This design was run with a modified .lib file in place of the original IHP SG13G2 PDK's. Gate delays, capacitances and power were changed (see the excerpt below), so these are not the results of the original IHP SG13G2. The PDK's .lef, .gds and wire RC files are unchanged.

## config.mk

```make
export PLATFORM = ihp-sg13g2
export DESIGN_NAME = digit_serial_adder_flat
export DESIGN_NICKNAME = d
export VERILOG_FILES = /design/src/rtl/digit_serial_adder_if.sv /design/src/rtl/digit_serial_adder.sv /design/src/flat_wrapper.sv
export SDC_FILE = /design/constraint.sdc
export NUM_CORES = 1
export LEC_CHECK = 0
export BUFFER_PORTS_ARGS = -buffer_cell sg13g2_buf_2
export CAP_MARGIN = 20
export CORE_AREA = 18 18 109 157
export CTS_CLUSTER_DIAMETER = 60
export CTS_CLUSTER_SIZE = 5
export DETAILED_ROUTE_END_ITERATION = 12
export DIE_AREA = 0 0 127 175
export LIB_FILES = /design/modified/sg13g2_stdcell_typ_1p20V_25C.lib
export PLACE_DENSITY = 0.74
export SLEW_MARGIN = 10
export SYNTH_ARGS = -nofsm -noshare
export SYNTH_HDL_FRONTEND = slang
export SYNTH_SLANG_ARGS = --single-unit
```

## constraint.sdc

```tcl
create_clock -name clk -period 0.9 [get_ports clk]
set_clock_uncertainty 0.1 [all_clocks]
set_input_delay 0.09 -clock clk [delete_from_list [all_inputs] [get_ports clk]]
set_output_delay 0.09 -clock clk [all_outputs]
set_load 0.03 [all_outputs]
```

## src/rtl/digit_serial_adder_if.sv

```systemverilog
// Handshake/data bundle for digit_serial_adder.
// The ovf signal exists only when DIGIT_SERIAL_ADDER_OVF_EN is defined.
interface digit_serial_adder_if #(
  parameter int WIDTH = 16
);
  logic             in_valid;
  logic             in_ready;
  logic [WIDTH-1:0] a;
  logic [WIDTH-1:0] b;
  logic             cin;
  logic             out_valid;
  logic             out_ready;
  logic [WIDTH-1:0] sum;
  logic             cout;
  logic             busy;
`ifdef DIGIT_SERIAL_ADDER_OVF_EN
  logic             ovf;

  modport master (
    output in_valid, a, b, cin, out_ready,
    input  in_ready, out_valid, sum, cout, busy, ovf
  );

  modport slave (
    input  in_valid, a, b, cin, out_ready,
    output in_ready, out_valid, sum, cout, busy, ovf
  );
`else
  modport master (
    output in_valid, a, b, cin, out_ready,
    input  in_ready, out_valid, sum, cout, busy
  );

  modport slave (
    input  in_valid, a, b, cin, out_ready,
    output in_ready, out_valid, sum, cout, busy
  );
`endif
endinterface

```

## src/rtl/digit_serial_adder.sv

```systemverilog
// Multi-cycle adder: WIDTH-bit a + b + cin, DIGIT bits per clock with a registered carry.
// Define DIGIT_SERIAL_ADDER_OVF_EN to add the signed-overflow flag (ovf).
module digit_serial_adder #(
  parameter int WIDTH = 16,
  parameter int DIGIT = 4
) (
  input logic                clk,
  input logic                rst_n,
  digit_serial_adder_if.slave bus
);

  localparam int N  = WIDTH / DIGIT;
  localparam int CW = (N > 1) ? $clog2(N) : 1;

  if (WIDTH < 1 || DIGIT < 1 || DIGIT > WIDTH || (WIDTH % DIGIT) != 0) begin : g_bad_cfg
    $error("digit_serial_adder: WIDTH must be a positive multiple of DIGIT");
  end

  typedef enum logic [1:0] {
    IDLE = 2'd0,
    ADD  = 2'd1,
    DONE = 2'd2
  } state_t;

  state_t           state;
  state_t           state_nx;
  logic [WIDTH-1:0] a_q;
  logic [WIDTH-1:0] b_q;
  logic [WIDTH-1:0] sum_q;
  logic             carry_q;
  logic             cout_q;
  logic [CW-1:0]    cnt;
  logic [DIGIT:0]   dsum;
  logic             last;
`ifdef DIGIT_SERIAL_ADDER_OVF_EN
  logic             ovf_q;
`endif

  // Operands shift right each ADD cycle, so the active digit is always the low DIGIT bits.
  always_comb begin
    dsum = {1'b0, a_q[DIGIT-1:0]} + {1'b0, b_q[DIGIT-1:0]} + {{DIGIT{1'b0}}, carry_q};
    last = (cnt == CW'(N - 1));
  end

  always_comb begin
    state_nx = state;
    unique case (state)
      IDLE:    if (bus.in_valid)  state_nx = ADD;
      ADD:     if (last)          state_nx = DONE;
      DONE:    if (bus.out_ready) state_nx = IDLE;
      default:                    state_nx = IDLE;
    endcase
  end

  always_ff @(posedge clk or negedge rst_n) begin
    if (!rst_n) begin
      state <= IDLE;
    end else begin
      state <= state_nx;
    end
  end

  always_ff @(posedge clk or negedge rst_n) begin
    if (!rst_n) begin
      a_q     <= '0;
      b_q     <= '0;
      sum_q   <= '0;
      carry_q <= 1'b0;
      cout_q  <= 1'b0;
      cnt     <= '0;
`ifdef DIGIT_SERIAL_ADDER_OVF_EN
      ovf_q   <= 1'b0;
`endif
    end else begin
      case (state)
        IDLE: begin
          if (bus.in_valid) begin
            a_q     <= bus.a;
            b_q     <= bus.b;
            carry_q <= bus.cin;
            cnt     <= '0;
            sum_q   <= '0;
`ifdef DIGIT_SERIAL_ADDER_OVF_EN
            ovf_q   <= 1'b0;
`endif
          end
        end
        ADD: begin
          a_q     <= a_q >> DIGIT;
          b_q     <= b_q >> DIGIT;
          carry_q <= dsum[DIGIT];
          cnt     <= cnt + 1'b1;
          for (int unsigned k = 0; k < N; k++) begin
            if (cnt == CW'(k)) sum_q[k*DIGIT +: DIGIT] <= dsum[DIGIT-1:0];
          end
          if (last) begin
            cout_q <= dsum[DIGIT];
`ifdef DIGIT_SERIAL_ADDER_OVF_EN
            // Carry into the MSB is recovered as a ^ b ^ s at that bit position.
            ovf_q  <= a_q[DIGIT-1] ^ b_q[DIGIT-1] ^ dsum[DIGIT-1] ^ dsum[DIGIT];
`endif
          end
        end
        default: ;
      endcase
    end
  end

  assign bus.in_ready  = (state == IDLE);
  assign bus.out_valid = (state == DONE);
  assign bus.busy      = (state != IDLE);
  assign bus.sum       = sum_q;
  assign bus.cout      = cout_q;
`ifdef DIGIT_SERIAL_ADDER_OVF_EN
  assign bus.ovf       = ovf_q;
`endif

endmodule

```

## src/flat_wrapper.sv

```systemverilog
// flat-port wrapper written by rule: the top's interface ports become plain ports
module digit_serial_adder_flat 
#(
  parameter int WIDTH = 16,
  parameter int DIGIT = 4
)
  (clk, rst_n, bus_in_valid, bus_a, bus_b, bus_cin, bus_out_ready, bus_in_ready, bus_out_valid, bus_sum, bus_cout, bus_busy);
  digit_serial_adder_if #(.WIDTH(WIDTH)) bus_i ();
  input logic clk;
  input logic rst_n;
  input wire logic [$bits(bus_i.in_valid)-1:0] bus_in_valid;
  input wire logic [$bits(bus_i.a)-1:0] bus_a;
  input wire logic [$bits(bus_i.b)-1:0] bus_b;
  input wire logic [$bits(bus_i.cin)-1:0] bus_cin;
  input wire logic [$bits(bus_i.out_ready)-1:0] bus_out_ready;
  output wire logic [$bits(bus_i.in_ready)-1:0] bus_in_ready;
  output wire logic [$bits(bus_i.out_valid)-1:0] bus_out_valid;
  output wire logic [$bits(bus_i.sum)-1:0] bus_sum;
  output wire logic [$bits(bus_i.cout)-1:0] bus_cout;
  output wire logic [$bits(bus_i.busy)-1:0] bus_busy;
  assign bus_i.in_valid = bus_in_valid;
  assign bus_i.a = bus_a;
  assign bus_i.b = bus_b;
  assign bus_i.cin = bus_cin;
  assign bus_i.out_ready = bus_out_ready;
  assign bus_in_ready = bus_i.in_ready;
  assign bus_out_valid = bus_i.out_valid;
  assign bus_sum = bus_i.sum;
  assign bus_cout = bus_i.cout;
  assign bus_busy = bus_i.busy;
  digit_serial_adder #(.WIDTH(WIDTH), .DIGIT(DIGIT)) u_core (.clk(clk), .rst_n(rst_n), .bus(bus_i));
endmodule
```

## ihp-sg13g2_excerpts/config.mk

```make
# From ihp-sg13g2/config.mk (excerpt)
# The design's config.mk overrides what is set with ?=.
export DONT_USE_CELLS += \
sg13g2_lgcp_1 \
sg13g2_sighold \
sg13g2_slgcp_1 \
sg13g2_dfrbp_2
export IO_PLACER_V ?= Metal2
export IO_PLACER_H ?= Metal3
export CORE_MARGIN ?= 17.5
export PLACE_DENSITY ?= 0.65
export MIN_ROUTING_LAYER    ?= Metal2
export MAX_ROUTING_LAYER    ?= Metal5
```

## ihp-sg13g2_excerpts/tech.lef

```lef
# From ihp-sg13g2/lef/sg13g2_tech.lef (excerpt)
LAYER Metal2
  TYPE ROUTING ;
  DIRECTION VERTICAL ;
  PITCH 0.48 ;
  WIDTH 0.20 ;
END Metal2
LAYER Metal3
  TYPE ROUTING ;
  DIRECTION HORIZONTAL ;
  PITCH 0.42 ;
  WIDTH 0.20 ;
END Metal3
LAYER Metal4
  TYPE ROUTING ;
  DIRECTION VERTICAL ;
  PITCH 0.48 ;
  WIDTH 0.20 ;
END Metal4
LAYER Metal5
  TYPE ROUTING ;
  DIRECTION HORIZONTAL ;
  PITCH 0.42 ;
  WIDTH 0.20 ;
END Metal5
# From ihp-sg13g2/lef/sg13g2_stdcell.lef (excerpt)
SITE CoreSite
  CLASS CORE ;
  SIZE 0.48 BY 3.78 ;
END CoreSite
```

## ihp-sg13g2_excerpts/setRC.tcl

```tcl
# From ihp-sg13g2/setRC.tcl (excerpt)
# kohm/um and pF/um, for estimates until the routed wires are extracted.
set_layer_rc -layer Metal2 -resistance 2.53519E-03 -capacitance 1.69121E-04
set_layer_rc -layer Metal3 -resistance 1.54329E-03 -capacitance 1.82832E-04
set_layer_rc -layer Metal4 -resistance 6.31424E-04 -capacitance 1.66454E-04
set_layer_rc -layer Metal5 -resistance 6.84051E-04 -capacitance 8.57431E-05
set_wire_rc -signal -resistance 2.07259E-03 -capacitance 1.73072E-04
set_wire_rc -clock -resistance 2.48603E-03 -capacitance 1.44812E-04
```

## ihp-sg13g2_excerpts/modified/cells.lib

```liberty
/* modified .lib (not the original values) */
/* Excerpt of the modified library that the flow read. It holds, for a selection of cell families,
   the type with the most total area after synthesis of the first run. Some cells of the worst setup
   path after synthesis of the first run are included. Delay tables are given for some arcs of that
   path, cut to the rows and columns near its slews and loads. Of an arc's conditions, only those
   that set its delay on the path are kept. The other tables are samples, cut to their first index
   points. Everything else is left out. */
/* /design/modified/sg13g2_stdcell_typ_1p20V_25C.lib (modified) */
library (sg13g2_stdcell_typ_1p20V_25C) {
  delay_model : table_lookup;
  capacitive_load_unit (1,pf);
  leakage_power_unit : "1pW";
  time_unit : "1ns";
  voltage_unit : "1V";
  input_threshold_pct_fall : 50;
  input_threshold_pct_rise : 50;
  nom_voltage : 1.2;
  output_threshold_pct_fall : 50;
  output_threshold_pct_rise : 50;
  slew_lower_threshold_pct_fall : 20;
  slew_lower_threshold_pct_rise : 20;
  slew_upper_threshold_pct_fall : 80;
  slew_upper_threshold_pct_rise : 80;
  power_lut_template (POWER_7x7ds1) {
    variable_1 : input_transition_time;
    variable_2 : total_output_net_capacitance;
  }
  lu_table_template (TIMING_DELAY_7x7ds1) {
    variable_1 : input_net_transition;
    variable_2 : total_output_net_capacitance;
  }
  power_lut_template (passive_POWER_7x1ds1) {
    variable_1 : input_transition_time;
  }
  cell (sg13g2_a21o_1) {
    area : 12.7008;
    pin (X) {
      direction : "output";
      function : "((A1*A2)+B1)";
      timing () {
        related_pin : "A1";
        timing_sense : positive_unate;
        timing_type : combinational;
        when : "!B1";
        cell_fall (TIMING_DELAY_7x7ds1) {
          index_1 ("0.0186, 0.0966");
          index_2 ("0.001, 0.0234, 0.039");
          values ( \
            "0.073625, 0.124536, 0.153103", \
            "0.0975312, 0.148984, 0.177692" \
          );
        }
      }
    }
    pin (A1) {
      direction : "input";
      capacitance : 0.00309804;
    }
    pin (A2) {
      direction : "input";
      capacitance : 0.00320037;
    }
    pin (B1) {
      direction : "input";
      capacitance : 0.00300006;
    }
  }
  cell (sg13g2_a21oi_1) {
    area : 9.072;
    cell_leakage_power : 111.043;
    pin (Y) {
      direction : "output";
      function : "!((A1*A2)+B1)";
    }
    pin (A1) {
      direction : "input";
      capacitance : 0.00343587;
    }
    pin (A2) {
      direction : "input";
      capacitance : 0.00347642;
    }
    pin (B1) {
      direction : "input";
      capacitance : 0.00328125;
    }
  }
  cell (sg13g2_and2_1) {
    area : 9.072;
    cell_leakage_power : 75.6855;
    pin (X) {
      direction : "output";
      function : "(A*B)";
      timing () {
        related_pin : "A";
        timing_sense : positive_unate;
        timing_type : combinational;
        cell_rise (TIMING_DELAY_7x7ds1) {
          index_1 ("0.0186, 0.0966");
          index_2 ("0.001, 0.0234, 0.039");
          values ( \
            "0.0437563, 0.0891541, 0.117998", \
            "0.0650016, 0.111042, 0.139836" \
          );
        }
      }
    }
    pin (A) {
      direction : "input";
      capacitance : 0.00300022;
    }
    pin (B) {
      direction : "input";
      capacitance : 0.00299262;
    }
  }
  cell (sg13g2_buf_1) {
    area : 7.2576;
    cell_leakage_power : 62.8807;
    pin (X) {
      direction : "output";
      function : "A";
    }
    pin (A) {
      direction : "input";
      capacitance : 0.00244446;
    }
  }
  cell (sg13g2_buf_4) {
    area : 14.5152;
    pin (X) {
      direction : "output";
      function : "A";
      timing () {
        related_pin : "A";
        timing_sense : positive_unate;
        timing_type : combinational;
        cell_fall (TIMING_DELAY_7x7ds1) {
          index_1 ("0.0186, 0.0966");
          index_2 ("0.001, 0.0936");
          values ( \
            "0.046209, 0.093718", \
            "0.0738854, 0.122141" \
          );
        }
      }
    }
    pin (A) {
      direction : "input";
      capacitance : 0.00399832;
    }
  }
  cell (sg13g2_dfrbpq_1) {
    area : 48.9888;
    cell_leakage_power : 285.889;
    pin (Q) {
      direction : "output";
      function : "IQ";
      timing () {
        related_pin : "CLK";
        timing_sense : non_unate;
        timing_type : rising_edge;
        cell_rise (TIMING_DELAY_7x7ds1) {
          index_1 ("0.0186, 0.0966");
          index_2 ("0.001, 0.0234");
          values ( \
            "0.131302, 0.186107", \
            "0.162862, 0.21815" \
          );
        }
      }
    }
    pin (CLK) {
      direction : "input";
      capacitance : 0.00326822;
      internal_power () {
        rise_power (passive_POWER_7x1ds1) {
          index_1 ("0.0186, 0.0966");
          values ( \
            "0.0186691, 0.0180162" \
          );
        }
      }
    }
    pin (D) {
      direction : "input";
      capacitance : 0.00167515;
    }
    pin (RESET_B) {
      direction : "input";
      capacitance : 0.00600226;
    }
    ff (IQ,IQN) {
      clear : "RESET_B'";
      clocked_on : "CLK";
      next_state : "D";
    }
  }
  cell (sg13g2_inv_1) {
    area : 5.4432;
    cell_leakage_power : 47.2524;
    pin (Y) {
      direction : "output";
      function : "!(A)";
      timing () {
        related_pin : "A";
        timing_sense : negative_unate;
        timing_type : combinational;
        cell_rise (TIMING_DELAY_7x7ds1) {
          index_1 ("0.0186, 0.0966, 0.174");
          index_2 ("0.001, 0.0234, 0.039");
          values ( \
            "0.0106936, 0.0441464, 0.0666312", \
            "0.0207134, 0.0662371, 0.0896178", \
            "0.0257188, 0.0837356, 0.109843" \
          );
        }
      }
    }
    pin (A) {
      direction : "input";
      capacitance : 0.00275275;
    }
  }
  cell (sg13g2_mux2_1) {
    area : 18.144;
    cell_leakage_power : 150.267;
    pin (X) {
      direction : "output";
      function : "(!S*A0)+(S*A1)";
      timing () {
        related_pin : "A0";
        timing_sense : positive_unate;
        timing_type : combinational;
        cell_rise (TIMING_DELAY_7x7ds1) {
          index_1 ("0.0186, 0.0966, 0.174");
          index_2 ("0.001, 0.0234");
          values ( \
            "0.0653205, 0.123709", \
            "0.0946831, 0.153347", \
            "0.114664, 0.174066" \
          );
        }
      }
    }
    pin (A0) {
      direction : "input";
      capacitance : 0.00361472;
    }
    pin (A1) {
      direction : "input";
      capacitance : 0.00374999;
    }
    pin (S) {
      direction : "input";
      capacitance : 0.0065654;
    }
  }
  cell (sg13g2_nand2_1) {
    area : 7.2576;
    cell_leakage_power : 77.9958;
    pin (Y) {
      direction : "output";
      function : "!(A*B)";
      internal_power () {
        related_pin : "B";
        rise_power (POWER_7x7ds1) {
          index_1 ("0.0186, 0.0966");
          index_2 ("0.001, 0.0234, 0.039");
          values ( \
            "0.00247441, 0.00266157, 0.00263026", \
            "0.0022809, 0.00248889, 0.00249548" \
          );
        }
      }
    }
    pin (A) {
      direction : "input";
      capacitance : 0.00282821;
    }
    pin (B) {
      direction : "input";
      capacitance : 0.00291856;
    }
  }
  cell (sg13g2_nand3_1) {
    area : 9.072;
    pin (Y) {
      direction : "output";
      function : "!(A*B*C)";
      timing () {
        related_pin : "B";
        timing_sense : negative_unate;
        timing_type : combinational;
        cell_rise (TIMING_DELAY_7x7ds1) {
          index_1 ("0.0186, 0.0966");
          index_2 ("0.001, 0.0234");
          values ( \
            "0.020676, 0.0651667", \
            "0.0399329, 0.0954961" \
          );
        }
      }
    }
    pin (A) {
      direction : "input";
      capacitance : 0.00282217;
    }
    pin (B) {
      direction : "input";
      capacitance : 0.0029493;
    }
    pin (C) {
      direction : "input";
      capacitance : 0.00291959;
    }
  }
  cell (sg13g2_nor2_1) {
    area : 7.2576;
    cell_leakage_power : 67.9973;
    pin (Y) {
      direction : "output";
      function : "!(A+B)";
      timing () {
        related_pin : "A";
        timing_sense : negative_unate;
        timing_type : combinational;
        cell_rise (TIMING_DELAY_7x7ds1) {
          index_1 ("0.0186, 0.0966");
          index_2 ("0.001, 0.0234");
          values ( \
            "0.0218129, 0.0899168", \
            "0.0341175, 0.106101" \
          );
        }
      }
    }
    pin (A) {
      direction : "input";
      capacitance : 0.00383126;
    }
    pin (B) {
      direction : "input";
      capacitance : 0.00367802;
    }
  }
  cell (sg13g2_o21ai_1) {
    area : 9.072;
    cell_leakage_power : 124.107;
    pin (Y) {
      direction : "output";
      function : "!((A1+A2)*B1)";
      timing () {
        related_pin : "A1";
        timing_sense : negative_unate;
        timing_type : combinational;
        cell_rise (TIMING_DELAY_7x7ds1) {
          index_1 ("0.0186, 0.0966");
          index_2 ("0.001, 0.0234");
          values ( \
            "0.0407733, 0.136412", \
            "0.0581625, 0.15618" \
          );
        }
      }
      internal_power () {
        related_pin : "B1";
        rise_power (POWER_7x7ds1) {
          index_1 ("0.0186, 0.0966, 0.174");
          index_2 ("0.001, 0.0234");
          values ( \
            "0.00167436, 0.0021821", \
            "0.00152273, 0.00194875", \
            "0.00166932, 0.00180573" \
          );
        }
      }
    }
    pin (A1) {
      direction : "input";
      capacitance : 0.00387728;
    }
    pin (A2) {
      direction : "input";
      capacitance : 0.00384169;
    }
    pin (B1) {
      direction : "input";
      capacitance : 0.00369107;
    }
  }
  cell (sg13g2_or2_2) {
    area : 10.8864;
    pin (X) {
      direction : "output";
      function : "(A+B)";
      timing () {
        related_pin : "A";
        timing_sense : positive_unate;
        timing_type : combinational;
        cell_fall (TIMING_DELAY_7x7ds1) {
          index_1 ("0.0186, 0.0966");
          index_2 ("0.001, 0.0468");
          values ( \
            "0.0904268, 0.149263", \
            "0.113419, 0.172647" \
          );
        }
      }
    }
    pin (A) {
      direction : "input";
      capacitance : 0.0027017;
    }
    pin (B) {
      direction : "input";
      capacitance : 0.00251199;
    }
  }
  cell (sg13g2_or4_1) {
    area : 14.5152;
    cell_leakage_power : 125.35;
    pin (X) {
      direction : "output";
      function : "(A+B+C+D)";
      timing () {
        related_pin : "B";
        timing_sense : positive_unate;
        timing_type : combinational;
        cell_fall (TIMING_DELAY_7x7ds1) {
          index_1 ("0.0186, 0.0966");
          index_2 ("0.001, 0.0234");
          values ( \
            "0.135994, 0.201193", \
            "0.155888, 0.221206" \
          );
        }
      }
    }
    pin (A) {
      direction : "input";
      capacitance : 0.00284664;
    }
    pin (B) {
      direction : "input";
      capacitance : 0.00274687;
    }
    pin (C) {
      direction : "input";
      capacitance : 0.00271083;
    }
    pin (D) {
      direction : "input";
      capacitance : 0.00262052;
    }
  }
  cell (sg13g2_xor2_1) {
    area : 14.5152;
    cell_leakage_power : 138.613;
    pin (X) {
      direction : "output";
      function : "(A^B)";
      timing () {
        related_pin : "A";
        timing_sense : non_unate;
        timing_type : combinational;
        cell_rise (TIMING_DELAY_7x7ds1) {
          index_1 ("0.0186, 0.0966, 0.174");
          index_2 ("0.001, 0.0234, 0.039");
          values ( \
            "0.0322994, 0.104867, 0.154568", \
            "0.0480368, 0.123072, 0.172935", \
            "0.0576675, 0.138397, 0.188677" \
          );
        }
      }
    }
    pin (A) {
      direction : "input";
      capacitance : 0.00672197;
    }
    pin (B) {
      direction : "input";
      capacitance : 0.00600866;
    }
  }
}
```

# results with the modified .lib
**Cells and area after synthesis of the first run, for the excerpt's cell types**

Cells by type:

| cell | count | area (µm²) |
|---|---|---|
| dfrbpq_1 | 54 | 2,645.4 |
| nand2_1 | 46 | 333.8 |
| o21ai_1 | 35 | 317.5 |
| and2_1 | 29 | 263.1 |
| a21oi_1 | 27 | 244.9 |
| mux2_1 | 8 | 145.2 |
| buf_1 | 13 | 94.3 |
| nor2_1 | 12 | 87.1 |
| inv_1 | 12 | 65.3 |
| or4_1 | 4 | 58.1 |
| xor2_1 | 3 | 43.5 |
| nand3_1 | 4 | 36.3 |
| buf_4 | 1 | 14.5 |
| a21o_1 | 1 | 12.7 |
| or2_2 | 1 | 10.9 |
| types not in the excerpt (15) | 38 | 440.3 |
| total | 288 | 4,813.0 |

**Slew, load and delay along the worst setup path after synthesis of the first run**

OpenSTA, ideal clock, no wires.

- Kind: register to register
- Clock arrival at the launching flip-flop: 0.0000 ns

Arc by arc:

| cell | timing arc | transitions | slew at the input (ns) | load (pF) | cell delay (ns) |
|---|---|---|---|---|---|
| dfrbpq_1 | CLK to Q | rise to rise | 0.0000 | 0.0203 | 0.1709 |
| a21oi_2 | A2 to Y | rise to fall | 0.0766 | 0.0065 | 0.0592 |
| or2_2 | A to X | fall to fall | 0.0386 | 0.0158 | 0.1153 |
| a21o_1 | A1 to X | fall to fall | 0.0390 | 0.0038 | 0.0863 |
| buf_4 | A to X | fall to fall | 0.0242 | 0.0220 | 0.0590 |
| or4_1 | B to X | fall to fall | 0.0236 | 0.0028 | 0.1426 |
| nand3_1 | B to Y | fall to rise | 0.0313 | 0.0017 | 0.0252 |

- Data arrival time: 0.6585 ns
- Required time: 0.7021 ns
- Slack: 0.0436 ns

# results with the modified .lib
==> results.yml, run 1 <==
run_status:
  status: "finished, final reports clean"
final_layout:
  finalNetCount: 455
  drive_above_1_share_pct: 24.40
  mostFrequentLayoutCells: "buf_2, dfrbpq_1, nand2_1"
  final_common_cell: "buf_2"
  n_antenna_cell: 0
  fillers: 702
  synthToLayoutAreaGrowth_pct: 32.04
  final_cell_area_um2: 6356
yosys:
  synth_mux_area_share_pct: 3.016
  ys_ff_latch: 54
  synth-simple-area-share_pct: 18.85
  synth_fp_nets: 325
  syn-cell-area_um2: 4814
  syn_inst: 288
  synthFlopType: "dfrbpq_1"
  postSynthAreaPerCell_um2: 16.71
  synth_compound_area_share_pct: 16.99
  synth_xor_area_share_pct: 1.508
  seq_area_frac_synth_pct: 54.96
  synth_comb_area_leader: "simple AND/OR/NAND/NOR gates"
  synth_cell_types: 30
  yosys_warnings: 1
route:
  drt_iter0_markers: 108
  top_layer: "Metal4"
  routed-via-count: 2335
  wl_metal2_um: 5524
  drtPass1Iterations: 4
  routed_wl_um: 9442
  metal3_length_um: 3697
  drc: 0
  vias_per_cell: 5.586
  ant_nets: 0
  wire_per_inst_um: 22.59
  metal4WireLength_um: 219
pwr:
  p_leak_uw: 0.2911
  powerDensity_nw_per_um2: 2313
  clockPowerShare_pct: 7.5
  peakVddDrop_v: 0.01688
  p_sw_uw: 3530
  power.total_uw: 14700
  intPower_uw: 11170
  switching_share_pct: 24.02
  combPwrFrac_pct: 34.9
  seq_power_share_pct: 57.6
global_routing:
  antenna_found_initial: 0
  grt_pass1_vias: 2393
  grt_pass1_wl_um: 14860
  grt_start_max_net_pins: 9
  grtUsageTotal_pct: 5.962
  grt-ovfl-total: 0
sta:
  max_freq_ghz: 1.148
  finalSetupViolations: 0
  drv_fanout: 0
  finalMaxSlewViolations: 0
  relSlewSlack_pct: 93.14
  finalSetupTns_ns: 0
  fin_crit_sh_pct: 96.77
  worst_pin_slew_ns: 0.1719
  hold_slack_ns: 0.02159
  hold_viol: 0
  period_needed_ns: 0.8709
  worst_slack_ns: 0.02909
floorplanning:
  n_tap_cell: 0
  rows: 36
  die_w_um: 127
  ios: 57
  die_y_um: 175
  start_util_pct: 38.99
  core_um2: 12350
  die_area_um2: 22230
worst_setup_path:
  setup.worst_path.end_class: "flop"
  start_kind: "flop"
  path_max_fanout: 6
  worstSetupPathType: "flop to flop"
  critical_path_arrival_ns: 0.84
  r2r_slack_ns: 0.03
  required_ns: 0.87
clock_tree:
  clk_pin_slew_ns: 0.04
  clkLatencyLatePin_ns: 0.17
  cts-htree-levels: 3
  clk_path_buf_depth: 2
  clock_sinks: 54
  cts_tree: "done"
  cts_root_buf: "buf_4"
  cts_made_buffers: 9
placement:
  gp_congestion: 0.4830
  dp_hpwl_um: 7393
  portBuffers: 56
  dp_slack_ns: -0.006168
  placedInstanceArea_um2: 5616
hold_path:
  worstHoldPathType: "primary input to asynchronous set/reset pin"
run:
  cap_violations: 0
[through the flow]
step                util (%)  instances
finish                 51.48        418
global route           51.48        418
CTS                    51.26        416
detailed placement     45.49        370
global placement       45.43        369
floorplan                  -        288
[flip-flops by register name (all words and copies together) (netlist names)]
signal           count
u_core.a_q          16
u_core.carry_q       1
u_core.b_q          16
u_core.bus.cout      1
u_core.state         2
u_core.bus.sum      16
u_core.cnt           2
[synth_stat cells, types with 2 or more instances]
library cell  number  area share (%)
a21oi_2            2            0.60
mux2_1             8             3.0
nand3_1            4            0.75
o21ai_1           35             6.6
or4_1              4             1.2
and2_1            29             5.5
nor2b_1            2            0.38
a221oi_1           2            0.60
inv_1             12             1.4
nand2_1           46             6.9
buf_1             13             2.0
a21oi_1           27             5.1
nor2_1            12             1.8
xnor2_1            2            0.60
a22oi_1           17             3.8
xor2_1             3            0.90
dfrbpq_1          54              55
buf_2              3            0.57
or2_1              2            0.38
[worst paths after layout]
| kind | endpoint | cells past startpoint | start |
|---|---|---|---|
| setup / recovery | u_core.bus.sum[15]$_DFFE_PN0P_ | 5 | u_core.carry_q$_DFFE_PN0P_ |
| hold / removal | u_core.bus.sum[11]$_DFFE_PN0P_ | 1 | rst_n |
| setup reg to reg | u_core.bus.sum[15]$_DFFE_PN0P_ | 5 | u_core.carry_q$_DFFE_PN0P_ |
| hold reg to reg | u_core.bus.sum[0]$_DFFE_PN0P_ | 2 | u_core.bus.sum[0]$_DFFE_PN0P_ |
| max in group asynchronous | u_core.a_q[15]$_DFFE_PN0P_ | 3 | rst_n |
| min in group clk | u_core.a_q[0]$_DFFE_PN0P_ | 3 | bus_a[0] |
[per-layer routing]
metal	vias to the layer above	GRT usage (%)
Metal5	-	0
Metal4	0	0.1882
Metal3	36	8.352
Metal2	1015	16.18
Metal1	1284	-
[power by group through the flow]
stage | combinational (uW) | clock [uW] | sequential (uW)
after floorplan | 3080 | 0 | 8650
after global placement | 4780 | 0 | 8480
after detailed placement | 4890 | 0 | 8520
after CTS | 5050 | 1150 | 8460
after global routing | 5580 | 1240 | 8560
final | 5130 | 1110 | 8470
[layout make-up]
| cell class | instances | area (um^2) | area share, % |
|---|---|---|---|
| Sequential cell | 54 | 2651 | 41.71 |
| Inverter | 12 | 65.32 | 1.028 |
| Clock buffer | 11 | 148.8 | 2.341 |
| Multi-Input combinational cell | 204 | 1945 | 30.60 |
| Timing Repair Buffer | 137 | 1546 | 24.32 |
[kinds of logic (layout without fill, tap and decap cells)]
group | count (synthesis) | in the layout
compound gates | 84 | 84
xor+xnor | 5 | 5
buf+inv | 30 | 160
flops | 54 | 54
mux | 8 | 8
simple gates | 107 | 107
[what timing repair did]
item,in CTS,in global routing
hold buffers,34,0
setup buffers,1,2
resized for setup,1,6
endpoints found under the setup margin,7,31
hold endpoints to repair,34,0
pin swaps,1,1
[worst max-delay path, cell delays in order (launching register included)]
cell      delay, ns
dfrbpq_2       0.18
a21oi_2        0.05
or2_2          0.12
a21o_2         0.13
or4_1          0.15
nand3_1        0.04
No activity file was read; power rests on OpenSTA's default activity.
==> inputs of run 2 (changes only) <==
--- a/config.mk
+++ b/config.mk
@@ -7,13 +7,13 @@
 export LEC_CHECK = 0
 export BUFFER_PORTS_ARGS = -buffer_cell sg13g2_buf_2
 export CAP_MARGIN = 20
-export CORE_AREA = 18 18 109 157
+export CORE_AREA = 18 18 133 192
 export CTS_CLUSTER_DIAMETER = 60
 export CTS_CLUSTER_SIZE = 5
 export DETAILED_ROUTE_END_ITERATION = 12
-export DIE_AREA = 0 0 127 175
+export DIE_AREA = 0 0 151 210
 export LIB_FILES = /design/modified/sg13g2_stdcell_typ_1p20V_25C.lib
-export PLACE_DENSITY = 0.74
+export PLACE_DENSITY = 0.53
 export SLEW_MARGIN = 10
 export SYNTH_ARGS = -nofsm -noshare
 export SYNTH_HDL_FRONTEND = slang
==> constraint.sdc (replaced) <==
create_clock -name clk -period 1 [get_ports clk]
set_clock_uncertainty 0.1 [all_clocks]
set_input_delay 0.1 -clock clk [delete_from_list [all_inputs] [get_ports clk]]
set_output_delay 0.1 -clock clk [all_outputs]
set_load 0.03 [all_outputs]
# results with the modified .lib
==> run 2 against run 1 <==
  * Global-route usage is 1.7 points lower
  * Clock power increased by 39%
  * Final area fell by 10%
  * Flip-flop and latch count did not move
  * Critical path depth increased by 1
  * Largest cell class unchanged
==> results.yml, run 2 (synthesis gave the netlist of run 1 again) <==
clock_tree:
  clock_sinks: 54
  clk_pin_slew_ns: 0.02
  cts-htree-levels: 3
  cts_made_buffers: 9
  cts_setup_buffers: 0
  clk_path_buf_depth: 2
  clkLatencyLatePin_ns: 0.13
  cts_tree: "done"
  cts_root_buf: "buf_8"
pwr:
  p_sw_uw: 3191
  peakVddDrop_v: 0.03890
  powerDensity_nw_per_um2: 2314
  combPwrFrac_pct: 30.5
  seq_power_share_pct: 57.8
  p_leak_uw: 0.6258
  switching_share_pct: 24.15
  intPower_uw: 10020
  power.total_uw: 13220
  clockPowerShare_pct: 11.7
route:
  wire_per_inst_um: 26.25
  ant_nets: 0
  drc: 0
  vias_per_cell: 5.840
  routed_wl_um: 9816
  drtPass1Iterations: 4
  routed-via-count: 2184
  drt_iter0_markers: 97
worst_setup_path:
  r2r-start: "u_core.state[0]$_DFFE_PN0P_"
  reg2reg_to: "u_core.bus.sum[7]$_DFFE_PN0P_"
  crit_start: "u_core.state[0]$_DFFE_PN0P_"
  required_ns: 0.93
  path_max_fanout: 8
  critical_path_arrival_ns: 0.85
  r2r_slack_ns: 0.07
  worstSetupPathType: "flop to flop"
  setup.worst_path.end_class: "flop"
  reg2reg_depth: 6
  start_kind: "flop"
final_layout:
  drive_above_1_share_pct: 22.19
  seqCellArea_um2: 2645
  synthToLayoutAreaGrowth_pct: 18.66
  n_antenna_cell: 0
  final_common_cell: "buf_2"
  finalNetCount: 411
  fillers: 1328
  multiInputGateArea_um2: 1943
  mostFrequentLayoutCells: "buf_2, dfrbpq_1, nand2_1"
sta:
  finalSetupTns_ns: 0
  drv_fanout: 0
  finalMaxSlewViolations: 0
  fin_crit_sh_pct: 92.76
  hold_viol: 0
  max_freq_ghz: 1.078
  rsz0062_at_grt: "no"
  finalSetupViolations: 0
  relSlewSlack_pct: 92.86
  worst_pin_slew_ns: 0.1790
  period_needed_ns: 0.9276
floorplanning:
  rows: 45
  die_w_um: 151
  n_tap_cell: 0
  start_util_pct: 24.67
  die_area_um2: 31710
  die_y_um: 210
  core_um2: 19510
  ios: 57
hold_path:
  worstHoldStart: "bus_a[14]"
  worstHoldPathType: "primary input to flop"
  hold_depth: 3
  min_to: "u_core.a_q[14]$_DFFE_PN0P_"
global_routing:
  grtUsageTotal_pct: 4.261
  grt_pass1_vias: 2276
  grt_pass1_wl_um: 15320
  antenna_found_initial: 0
  grt_start_max_net_pins: 9
  grt-ovfl-total: 0
run:
  cap_violations: 0
placement:
  gp_congestion: 0.4818
  portBuffers: 56
  dp_hpwl_um: 7830
run_status:
  status: "finished, final reports clean"
run 2: power groups by stage:
stage | clock, uW | sequential (uW) | combinational [uW]
global placement | 0 | 7680 | 4000
detailed placement | 0 | 7690 | 4060
finish | 1540 | 7640 | 4040
global route | 1670 | 7730 | 4470
floorplan | 0 | 7780 | 2770
CTS | 1580 | 7650 | 4080
run 2: worst max path at each step:
stage	end	cells past startpoint	slack (ns)
3_3_place_gp	u_core.bus.sum[3]$_DFFE_PN0P_	5	0.10
6_report	u_core.bus.sum[7]$_DFFE_PN0P_	6	0.07
2_1_floorplan	u_core.bus.sum[15]$_DFFE_PN0P_	6	0.14
4_1_cts	u_core.bus.sum[3]$_DFFE_PN0P_	5	0.07
3_5_place_dp	u_core.bus.sum[3]$_DFFE_PN0P_	5	0.08
5_1_grt	u_core.bus.sum[7]$_DFFE_PN0P_	6	0.02
run 2: metrics by stage:
stage | hold WS [ns] | setup slack [ns] | cells | instance area (um^2) | utilization (%)
after detailed placement | 0.1141 | 0.08092 | 362 | 5465 | 28.01
after global routing | 0.002800 | 0.01695 | 374 | 5712 | 29.27
after CTS | 0.0003061 | 0.07218 | 374 | 5712 | 29.27
final | 0.01078 | 0.07236 | 374 | 5712 | 29.27
after floorplan | 0.07499 | 0.1436 | 288 | 4814 | -
after global placement | 0.1122 | 0.1018 | 362 | 5465 | 28.01
run 2: critical path, cell delays in order (launching register included):
cell and delay, ns:
dfrbpq_1 0.19, nor2b_2 0.07, a22oi_1 0.15, buf_1 0.13, nor2_1 0.04, a22oi_1 0.08
nand3_1 0.06
run 2: what timing repair did:
action	4_1_cts	5_1_grt
hold buffers	1	0
hold endpoints to repair	1	0
gates resized for setup	0	0
run 2: routing by layer:
metal	global-route usage [%]	wire length (um)	vias up
Metal1	-	-	1201
Metal2	10.42	5208	960
Metal3	6.910	4517	23
Metal4	0	89	0
Metal5	0	0	-
run 2: cell type report:
class	instances	area share [%]
Clock buffer	11	4.034
Timing Repair Buffer	93	14.49
Sequential cell	54	46.32
Inverter	12	1.144
Multi-Input combinational cell	204	34.02
==> inputs of run 3 (changes only) <==
--- a/config.mk
+++ b/config.mk
@@ -5,13 +5,14 @@
 export SDC_FILE = /design/constraint.sdc
 export NUM_CORES = 1
 export LEC_CHECK = 0
+export ABC_AREA = 1
 export BUFFER_PORTS_ARGS = -buffer_cell sg13g2_buf_2
 export CAP_MARGIN = 20
-export CORE_AREA = 18 18 133 192
+export CORE_AREA = 18 18 131 190
 export CTS_CLUSTER_DIAMETER = 60
 export CTS_CLUSTER_SIZE = 5
 export DETAILED_ROUTE_END_ITERATION = 12
-export DIE_AREA = 0 0 151 210
+export DIE_AREA = 0 0 149 208
 export LIB_FILES = /design/modified/sg13g2_stdcell_typ_1p20V_25C.lib
 export PLACE_DENSITY = 0.53
 export SLEW_MARGIN = 10
# results with the modified .lib
==> run 3 against run 2 <==
  * Cell count is 4.0% higher
  * Final area is 0.13% higher
  * Critical endpoint is now u_core.b_q[4]$_DFFE_PN0P_
  * Sequential share of layout area is 0.059 points lower
  * Largest power group unchanged
  * Fmax is 1.2% higher
==> results.yml, run 3 <==
run_status:
  status: "finished, final reports clean"
route:
  top_layer: "Metal4"
  routed-via-count: 2097
  drt_iter0_markers: 82
  routed_wl_um: 9604
  wire_per_inst_um: 24.69
  vias_per_cell: 5.391
  wl_metal2_um: 5093
  ant_nets: 0
  drtPass1Iterations: 4
  drc: 0
  metal4WireLength_um: 29
  metal3_length_um: 4480
yosys:
  seq_area_frac_synth_pct: 56.25
  synthTopCellsByArea: "dfrbpq_1, o21ai_1, nand2_1, inv_1, nor2_1"
  yosys_warnings: 1
  synthFlopType: "dfrbpq_1"
  postSynthAreaPerCell_um2: 15.89
  synth.most_common_cell: "dfrbpq_1"
  synth_fp_nets: 333
  ys_top_cells_by_count: "dfrbpq_1, nand2_1, o21ai_1, inv_1, nor2_1"
  synth_cell_types: 20
  ys_ff_latch: 54
  syn-cell-area_um2: 4703
  syn_inst: 296
  yosysTopAreaCell: "dfrbpq_1"
  synth.top_cell.area_share_pct: 56.25
clock_tree:
  cts_setup_buffers: 0
  cts_tree: "done"
  cts_made_buffers: 9
  cts_root_buf: "buf_8"
  clk_pin_slew_ns: 0.02
  ctsResizeCount: 0
  cts-htree-levels: 3
  clock_sinks: 54
  clk_path_buf_depth: 2
  clkLatencyLatePin_ns: 0.13
  postCtsHoldBufs: 8
sta:
  finalSetupTns_ns: 0
  fin_crit_sh_pct: 91.64
  drv_fanout: 0
  relSlewSlack_pct: 89.74
  max_freq_ghz: 1.091
  finalSetupViolations: 0
  rsz0062_at_grt: "no"
  worst_pin_slew_ns: 0.2572
  finalMaxSlewViolations: 0
  hold_viol: 0
  period_needed_ns: 0.9164
final_layout:
  fin_util_pct: 29.93
  synthToLayoutAreaGrowth_pct: 21.60
  mostFrequentLayoutCells: "buf_2, dfrbpq_1, nand2_1"
  fillers: 1322
  finalNetCount: 426
  drive_above_1_share_pct: 21.85
  n_antenna_cell: 0
  final_common_cell: "buf_2"
floorplanning:
  rows: 45
  n_tap_cell: 0
  die_y_um: 208
  ios: 57
  die_w_um: 149
  die_area_um2: 30990
  core_um2: 19110
  start_util_pct: 24.62
global_routing:
  grtUsageTotal_pct: 4.432
  grt_pass1_wl_um: 14890
  grt_pass1_vias: 2249
  grt_start_max_net_pins: 9
  grt-ovfl-total: 0
  antenna_found_initial: 0
placement:
  dp_hpwl_um: 7686
  gp_congestion: 0.5215
  portBuffers: 56
run:
  cap_violations: 0
worst_setup_path:
  start_kind: "flop"
  path_max_fanout: 8
  worstSetupPathType: "flop to flop"
  required_ns: 0.93
  critical_path_arrival_ns: 0.84
  setup.worst_path.end_class: "flop"
pwr:
  p_leak_uw: 0.6044
  peakVddDrop_v: 0.02888
  powerDensity_nw_per_um2: 2434
hold_path:
  worstHoldPathType: "primary input to flop"
run 3: per-layer routing:
| layer | vias to the layer above | GRT usage [%] |
|---|---|---|
| Metal1 | 1179 | - |
| Metal2 | 904 | 10.96 |
| Metal5 | - | 0 |
| Metal4 | 0 | 0 |
| Metal3 | 14 | 7.172 |
run 3: worst max-delay path, stage by stage (launching register included):
cell and delay (ns):
dfrbpq_1 0.20, inv_1 0.05, nor2_2 0.07, buf_2 0.10
buf_1 0.12, nand2_1 0.05, a21o_1 0.09, o21ai_1 0.02
run 3: cell families (layout without fill, tap and decap cells):
family,count (synthesis),count (layout),share of synthesized area [%]
mux,9,9,3.472
simple gates,110,110,18.60
xor+xnor,3,3,0.9259
buf+inv,52,145,7.022
compound gates,68,68,13.73
flops,54,54,56.25
run 3: through the flow:
stage | instances | worst slack (ns) | hold slack (ns) | instance area, um^2 | power (uW)
finish | 389 | 0.08358 | 0.01749 | 5719 | 13920
global route | 389 | 0.01286 | 0.01236 | 5719 | 14600
CTS | 389 | 0.08756 | 0.008753 | 5719 | 14020
detailed placement | 370 | 0.09677 | 0.1133 | 5358 | 12440
global placement | 370 | 0.1305 | 0.1119 | 5358 | 12350
floorplan | 296 | 0.2247 | 0.07166 | 4703 | 11170
run 3: final cells by class:
| type | instances | area (um^2) | area share [%] |
|---|---|---|---|
| Sequential cell | 54 | 2645 | 46.26 |
| Multi-Input combinational cell | 190 | 1727 | 30.20 |
| Timing Repair Buffer | 93 | 887.2 | 15.51 |
| Clock buffer | 11 | 230.4 | 4.029 |
| Inverter | 41 | 228.6 | 3.997 |
run 3: power breakdown:
part	switching (uW)	internal [uW]
sequential	333	7490
clock	563	979
combinational	2470	2080
total	3370	10500
run 3: worst paths after layout:
path | cells after the start | slack (ns) | start | endpoint
max | 7 | 0.08 | u_core.state[0]$_DFFE_PN0P_ | u_core.b_q[4]$_DFFE_PN0P_
min | 3 | 0.02 | bus_out_ready | u_core.state[1]$_DFFE_PN0P_
max reg2reg | 7 | 0.08 | u_core.state[0]$_DFFE_PN0P_ | u_core.b_q[4]$_DFFE_PN0P_
min reg2reg | 2 | 0.12 | u_core.b_q[5]$_DFFE_PN0P_ | u_core.b_q[5]$_DFFE_PN0P_
max in group asynchronous | 3 | 0.47 | rst_n | u_core.a_q[3]$_DFFE_PN0P_
min in group asynchronous | 1 | 0.05 | rst_n | u_core.b_q[13]$_DFFE_PN0P_
